$ cat config.mk
export PLATFORM = ihp-sg13g2
export DESIGN_NAME = wb_register_file_flat
export DESIGN_NICKNAME = d
export VERILOG_FILES = /design/src/rtl/wb_register_file_if.sv /design/src/rtl/wb_register_file.sv /design/src/flat_wrapper.sv
export SDC_FILE = /design/constraint.sdc
export NUM_CORES = 2
export LEC_CHECK = 0
export BUFFER_PORTS_ARGS = -buffer_cell sg13g2_buf_2
export CAP_MARGIN = 10
export CORE_MARGIN = 22
export CORE_UTILIZATION = 51
export CTS_CLUSTER_DIAMETER = 120
export DETAILED_ROUTE_END_ITERATION = 10
export GPL_TIMING_DRIVEN = 0
export PLACE_DENSITY = 0.76
export SYNTH_ARGS = -nofsm -noshare
export SYNTH_HDL_FRONTEND = slang
export SYNTH_SLANG_ARGS = --single-unit
$ cat constraint.sdc
create_clock -name clk_i -period 29.3 [get_ports clk_i]
set_clock_uncertainty 0.15 [all_clocks]
set_input_delay 5.86 -clock clk_i [delete_from_list [all_inputs] [get_ports clk_i]]
set_output_delay 5.86 -clock clk_i [all_outputs]
set_load 0.05 [all_outputs]
$ cat src/rtl/wb_register_file_if.sv
// rtl/wb_register_file_if.sv - MEM/WB write-back and ID read-port bundle for wb_register_file
interface wb_register_file_if;
  logic        RegWrite_i;
  logic        MemtoReg_i;
  logic [31:0] ALUResult_i;
  logic [31:0] Memdata_i;
  logic [4:0]  RDaddr_i;
  logic [4:0]  RS1addr_i;
  logic [4:0]  RS2addr_i;
  logic [31:0] RS1data_o;
  logic [31:0] RS2data_o;
  logic [31:0] WBdata_o;
  logic        WBen_o;
  logic [31:0] WBcount_o;

  modport master (
    output RegWrite_i, MemtoReg_i, ALUResult_i, Memdata_i,
    output RDaddr_i, RS1addr_i, RS2addr_i,
    input  RS1data_o, RS2data_o, WBdata_o, WBen_o, WBcount_o
  );

  modport slave (
    input  RegWrite_i, MemtoReg_i, ALUResult_i, Memdata_i,
    input  RDaddr_i, RS1addr_i, RS2addr_i,
    output RS1data_o, RS2data_o, WBdata_o, WBen_o, WBcount_o
  );
endinterface

$ cat src/rtl/wb_register_file.sv
// rtl/wb_register_file.sv - write-back select, 32x32 register file with write-through bypass, commit counter
module wb_register_file (
  input  logic                clk_i,
  input  logic                rst_i,
  wb_register_file_if.slave   bus
);

  logic [31:0] regs_q [32];
  logic [31:0] wbcount_q, wbcount_d;
  logic [31:0] wbdata;
  logic        wben;
  logic [31:0] rs1data, rs2data;

  assign wbdata = bus.MemtoReg_i ? bus.Memdata_i : bus.ALUResult_i;
  assign wben   = bus.RegWrite_i && (bus.RDaddr_i != 5'd0);

  assign wbcount_d = wben ? wbcount_q + 32'd1 : wbcount_q;

  // Entry 0 is never written, so it stays zero from reset onward.
  always_ff @(posedge clk_i or posedge rst_i) begin
    if (rst_i) begin
      for (int i = 0; i < 32; i++) begin
        regs_q[i] <= '0;
      end
      wbcount_q <= '0;
    end else begin
      if (wben) begin
        regs_q[bus.RDaddr_i] <= wbdata;
      end
      wbcount_q <= wbcount_d;
    end
  end

  // x0 check comes first so a bypass can never leak a value onto x0.
  always_comb begin
    rs1data = '0;
    if (bus.RS1addr_i != 5'd0) begin
      if (wben && (bus.RS1addr_i == bus.RDaddr_i)) begin
        rs1data = wbdata;
      end else begin
        rs1data = regs_q[bus.RS1addr_i];
      end
    end
  end

  always_comb begin
    rs2data = '0;
    if (bus.RS2addr_i != 5'd0) begin
      if (wben && (bus.RS2addr_i == bus.RDaddr_i)) begin
        rs2data = wbdata;
      end else begin
        rs2data = regs_q[bus.RS2addr_i];
      end
    end
  end

  assign bus.RS1data_o = rs1data;
  assign bus.RS2data_o = rs2data;
  assign bus.WBdata_o  = wbdata;
  assign bus.WBen_o    = wben;
  assign bus.WBcount_o = wbcount_q;

endmodule

$ cat src/flat_wrapper.sv
// flat-port wrapper written by rule: the top's interface ports become plain ports
module wb_register_file_flat 
  (clk_i, rst_i, bus_RegWrite_i, bus_MemtoReg_i, bus_ALUResult_i, bus_Memdata_i, bus_RDaddr_i, bus_RS1addr_i, bus_RS2addr_i, bus_RS1data_o, bus_RS2data_o, bus_WBdata_o, bus_WBen_o, bus_WBcount_o);
  wb_register_file_if bus_i ();
  input  logic clk_i;
  input  logic rst_i;
  input wire logic [$bits(bus_i.RegWrite_i)-1:0] bus_RegWrite_i;
  input wire logic [$bits(bus_i.MemtoReg_i)-1:0] bus_MemtoReg_i;
  input wire logic [$bits(bus_i.ALUResult_i)-1:0] bus_ALUResult_i;
  input wire logic [$bits(bus_i.Memdata_i)-1:0] bus_Memdata_i;
  input wire logic [$bits(bus_i.RDaddr_i)-1:0] bus_RDaddr_i;
  input wire logic [$bits(bus_i.RS1addr_i)-1:0] bus_RS1addr_i;
  input wire logic [$bits(bus_i.RS2addr_i)-1:0] bus_RS2addr_i;
  output wire logic [$bits(bus_i.RS1data_o)-1:0] bus_RS1data_o;
  output wire logic [$bits(bus_i.RS2data_o)-1:0] bus_RS2data_o;
  output wire logic [$bits(bus_i.WBdata_o)-1:0] bus_WBdata_o;
  output wire logic [$bits(bus_i.WBen_o)-1:0] bus_WBen_o;
  output wire logic [$bits(bus_i.WBcount_o)-1:0] bus_WBcount_o;
  assign bus_i.RegWrite_i = bus_RegWrite_i;
  assign bus_i.MemtoReg_i = bus_MemtoReg_i;
  assign bus_i.ALUResult_i = bus_ALUResult_i;
  assign bus_i.Memdata_i = bus_Memdata_i;
  assign bus_i.RDaddr_i = bus_RDaddr_i;
  assign bus_i.RS1addr_i = bus_RS1addr_i;
  assign bus_i.RS2addr_i = bus_RS2addr_i;
  assign bus_RS1data_o = bus_i.RS1data_o;
  assign bus_RS2data_o = bus_i.RS2data_o;
  assign bus_WBdata_o = bus_i.WBdata_o;
  assign bus_WBen_o = bus_i.WBen_o;
  assign bus_WBcount_o = bus_i.WBcount_o;
  wb_register_file u_core (.clk_i(clk_i), .rst_i(rst_i), .bus(bus_i));
endmodule
== After elaboration in Yosys (flattened, before gate mapping) ==
Index checks and enable logic that the tools add are counted.
W data, S select, Z words.
Word-level totals
  bits in registers: 1056
  bits in latches: 0
  RAM bits: 0
  bits in read-only memories: 0
  input port bits: 83
  output and inout bits: 129
  word-level logic and storage cells: 64
  memories kept: 0
Operators by class
  add/subtract/negate cells: 1
  multiply operators: 0
  divide/modulo/power cells: 0
  $lt $le $gt $ge: 4
  equal/unequal tests: 2
  shift-type cells: 0
  muxes and demuxes: 14
  bitwise gates (word level): 3
  reductions and logical operators: 7
Operators with widths (count)
  $bwmux W1024: 1
  $bmux W32 S5: 2
  $mux W32: 10
  $demux W32 S5: 1
  $add A32 B1 Y32 const B: 1
  $ge A6 B6 Y1 const B: 3
  $not A5 Y6: 3
  $reduce_bool A5 Y1: 3
  $eq A5 B5 Y1: 2
  $lt A6 B1 Y1 const B: 1
  $logic_and A1 B1 Y1: 4

== Depth between registers and ports, before layout ==
  depth after elaboration: 6
  mapped depth: 11
  mapped depth without buffers: 6

== Least setup slack after synthesis ==
No wires, ideal clock.
  path type: input-to-output
  start point: input port bus_RS2addr_i[0]
  end point: output port bus_RS2data_o[12]
  arrival time: 7.127 ns
  data required time: 23.290 ns
  slack: 16.163 ns
  stages: 8
  path buffers: 3
  path through: buf_8 > buf_8 > buf_4 > mux4_1 > mux2_1 > mux2_1 > nand2_1 > nand4_1
On the way
  word-level cells in the longest chain between the ends: 6
  elaborated cells on any way between the ends: 9
  classes of those cells: eq/ne: 1; mux: 5; bitwise: 1; reduce/logical: 2
Ends and longest elaborated chain
  start, declared: line flat_wrapper.sv:13  | input wire logic [$bits(bus_i.RS2addr_i)-1:0] bus_RS2addr_i;
  $not A5 Y6 (not written as such): line wb_register_file.sv:52  | rs2data = regs_q[bus.RS2addr_i];
  $bmux W32 S5: line wb_register_file.sv:52
  $mux W32 (not written as such) (2 in series): line wb_register_file.sv:52
  $mux W32: line wb_register_file.sv:49  | if (wben && (bus.RS2addr_i == bus.RDaddr_i)) begin
  $mux W32 (*): line wb_register_file.sv:48  | if (bus.RS2addr_i != 5'd0) begin
  end, declared: line flat_wrapper.sv:15  | output wire logic [$bits(bus_i.RS2data_o)-1:0] bus_RS2data_o;
Every way passes the cells marked *; elsewhere a longest branch is shown, timed or not. The select of a mux whose other input is x is not followed.

== Worst setup path after layout ==
  start point: input port bus_RS1addr_i[2]
  end point: output port bus_RS1data_o[17]
On the way
  word-level cells in the longest chain between the ends: 6
  elaborated cells on any way between the ends: 9
  classes of those cells: eq/ne: 1; mux: 5; bitwise: 1; reduce/logical: 2
Ends and longest elaborated chain
  start, declared: line flat_wrapper.sv:12  | input wire logic [$bits(bus_i.RS1addr_i)-1:0] bus_RS1addr_i;
  $not A5 Y6 (not written as such): line wb_register_file.sv:41  | rs1data = regs_q[bus.RS1addr_i];
  $bmux W32 S5: line wb_register_file.sv:41
  $mux W32 (not written as such) (2 in series): line wb_register_file.sv:41
  $mux W32: line wb_register_file.sv:38  | if (wben && (bus.RS1addr_i == bus.RDaddr_i)) begin
  $mux W32 (*): line wb_register_file.sv:37  | if (bus.RS1addr_i != 5'd0) begin
  end, declared: line flat_wrapper.sv:14  | output wire logic [$bits(bus_i.RS1data_o)-1:0] bus_RS1data_o;
Marks and branches as above.

==> impl_results.md <==
- Status: finished, violations left
- Failing checks: fanout limit
- DIE HEIGHT: approximately 500 um
- # Post-CTS Setup Buffers: 0
- Tot GR Track Use: between 10% and 20%
- TNS Setup: 0 ps
- Rows: ~120
- Max-slew violation count: 0
- Worst slew margin: approximately two thirds
- Crit start category: input pin
- Distinct cells, synth: 38
- First DRT Iteration DRCs: 7305
- PnR worst setup slack: between 10000 and 15000 ps
- Root buffer cell: buf_16
- H-tree depth: 5
- Share of cells above drive strength 1: ~14%
- Syn Inst Count: approximately 5200
- Final clock period utilization by the worst path: between 50% and 60%
- Overall die width: 495.1 um
- Worst Path Max Fanout: 8
- Data required, critical path: 23290 ps
- Sequential-to-total area share from yosys stat: between 40% and 50%
- Clk buf depth: 4
- Via-to-Cell Ratio: a little under 9
- Setup crit end kind: output port
- LEAKAGE: between 6000 and 7000 nW
- Initial antenna violation count: 0
- Layout Nets: approximately 6400
- Core area: 0.2027 mm2
- Largest net degree at the start of global routing: 17
- Die area: around 0.25 mm2
- Placer Congestion: 0.6728
- Clock Latency Late Sink: between 400 and 500 ps
- Antenna Cells: 0
- Max cap viols: 0
- Peak VDD IR: 0.9762 mV
- Number of global-route vias before repair: 50020
- Post-synth net total: roughly 5300
- Design area: roughly 0.12 mm2
- Worst-path cell chain: buf_8, buf_1, buf_8, buf_1, buf_8, buf_1, buf_8, buf_1, buf_2, buf_1, o21ai_1, nand3_1, nand4_1, buf_2
- Post-DR wirelength/cell: approximately 60 um
- PostCTS Resize Cnt: 0
- CTS tree: done
- WL final: approximately 390000 um
- Initial core utilization: 51.18%
- DP HPWL: a little over 300000 um
- Cell area power density: about 39 mW/mm2
- TritonCTS buffer count: around 180
- Final setup viols: 0
- Highest Clock Rate: roughly 63 MHz
- WP data arrival: about 9800 ps
- # Taps: 0
- Clock transition at the registers of the reported paths: roughly 20 ps
- Final hold viol count: 0
- Synth Register Bits: a little over 1000
- Syn Std Cell Area: a little over 0.1 mm2
- Top FF cell, synth: dfrbpq_1
- CP delay by family, top: buffers and inverters
- Slew at the pin closest to its max-slew limit: between 800 and 900 ps
- Port bufs: 196
- Worst hold path type: flop to flop
- Max-fanout violation count: 1
- Post-layout min period: between 15000 and 20000 ps
- Final ANT Viol Nets: 0
- Critical-path top delay cell: buf_1
- Congestion Overflow GR: 0
- # IOs: roughly 210
- Via count: roughly 54000
- CP max stage delay: approximately 520 ps
- Clock Sinks: approximately 1000
- DP Area: about 0.11 mm2
- Post-route DRC: 0
- Crit Path Category: input pin to output port
- Setup WS pre-CTS: approximately 14000 ps
- DR pass1 iterations: 6
- # hold bufs at CTS: 0
- Hold WS: 136.2 ps
- Synthesis Warnings: 1
- Layout area overhead: 14.26%
- Tot Pwr: roughly 4.6 mW
- Mean post-synth cell area: 19.86 um2
- First-pass GRT wire length: 508300 um
- CP bufs+invs: 11
- RSZ-0062 raised after global routing: false
- Cell mode on critical path: buf_1
==> routing by layer <==
layer / GRT usage (%) / routed length, um / vias up
Metal5: 3.088 / 20990 / -
Metal1: - / - / 22200
Metal3: 30.97 / 165300 / 5423
Metal4: 7.038 / 62350 / 919
Metal2: 38.42 / 136600 / 25870
==> path summary, 6_finish.rpt <==
| kind | start | to | slack (ps) | cells after the start |
|---|---|---|---|---|
| min in group asynchronous | rst_i | u_core.regs_q[642] | 6260 | 5 |
| hold reg to reg | u_core.bus.WBcount_o[22] | u_core.bus.WBcount_o[22] | 140 | 1 |
| setup / recovery | bus_RS1addr_i[2] | bus_RS1data_o[17] | 13490 | 14 |
| max in group asynchronous | rst_i | u_core.regs_q[210] | 21300 | 9 |
| setup reg to reg | u_core.bus.WBcount_o[4] | u_core.bus.WBcount_o[28] | 27600 | 9 |
| hold / removal | u_core.bus.WBcount_o[22] | u_core.bus.WBcount_o[22] | 140 | 1 |
==> cell families (layout without fill, tap and decap cells) <==
family                    count (synthesis)  in the layout  share of synthesized area (%)
AOI/OAI and AO/OA                      1303           1303                          11.94
and+or+nand+nor                        1543           1543                          11.89
DFF                                    1024           1024                          48.35
buffers and inverters                   674           1735                          7.787
xor gates and xnor gates                 41             41                         0.5736
muxes                                   639            639                          19.46
==> synth_stat cells, types with 32 or more instances <==
cell type     n  share of area, %
buf_4       179               2.5
o21ai_1     203               1.8
nor2b_1      57              0.50
inv_1        58              0.30
a22oi_1      76              0.79
buf_2       224               2.0
mux2_1      208               3.6
nand2b_1     36              0.31
mux4_1      431                16
buf_1       118              0.83
nand3_1      67              0.59
dfrbpq_1   1024                48
nand4_1      32              0.34
nor3_1       44              0.38
nand2_1     175               1.2
a221oi_1     66              0.92
nor2_1     1000               7.0
buf_8        90               2.0
a21oi_1     939               8.2
==> stage by stage <==
step	utilization, %	cells
2_1_floorplan	-	5224
3_3_place_gp	52.06	5420
3_5_place_dp	54.52	6108
4_1_cts	58.48	6285
5_1_grt	58.48	6285
6_report	58.48	6285
==> final cells by class <==
class | instances | area (um2)
Fill cell | 9842 | 84180
Sequential cell | 1024 | 50160
Multi-Input combinational cell | 3526 | 45520
Clock buffer | 177 | 8029
Buffer | 614 | 7746
Timing Repair Buffer | 884 | 6771
Inverter | 60 | 333.9
==> state kept, by name (all words and copies together), names as in the netlist <==
signal / count
u_core.bus.WBcount_o: 32
u_core.regs_q: 992
==> power breakdown <==
group	internal [mW]	switching, mW
Combinational	0.349	0.452
Sequential	2.30	0.176
Clock	0.880	0.459
Total	3.53	1.09
==> layout by cell type, fill, tap and decap left out, types with 30 or more instances in the layout <==
cell	Yosys	final
a21oi_1	939	939
inv_1	58	58
nand2_1	175	175
buf_4	179	179
nand2b_1	36	36
mux4_1	431	431
o21ai_1	203	203
buf_16	3	180
nand4_1	32	32
a22oi_1	76	76
dfrbpq_1	1024	1024
nor2b_1	57	57
or2_1	30	30
nor3_1	44	44
nand3_1	67	67
nor2_1	1000	1000
buf_8	90	90
a221oi_1	66	66
mux2_1	208	208
buf_1	118	806
buf_2	224	420
(Power assumes the default switching activity.)
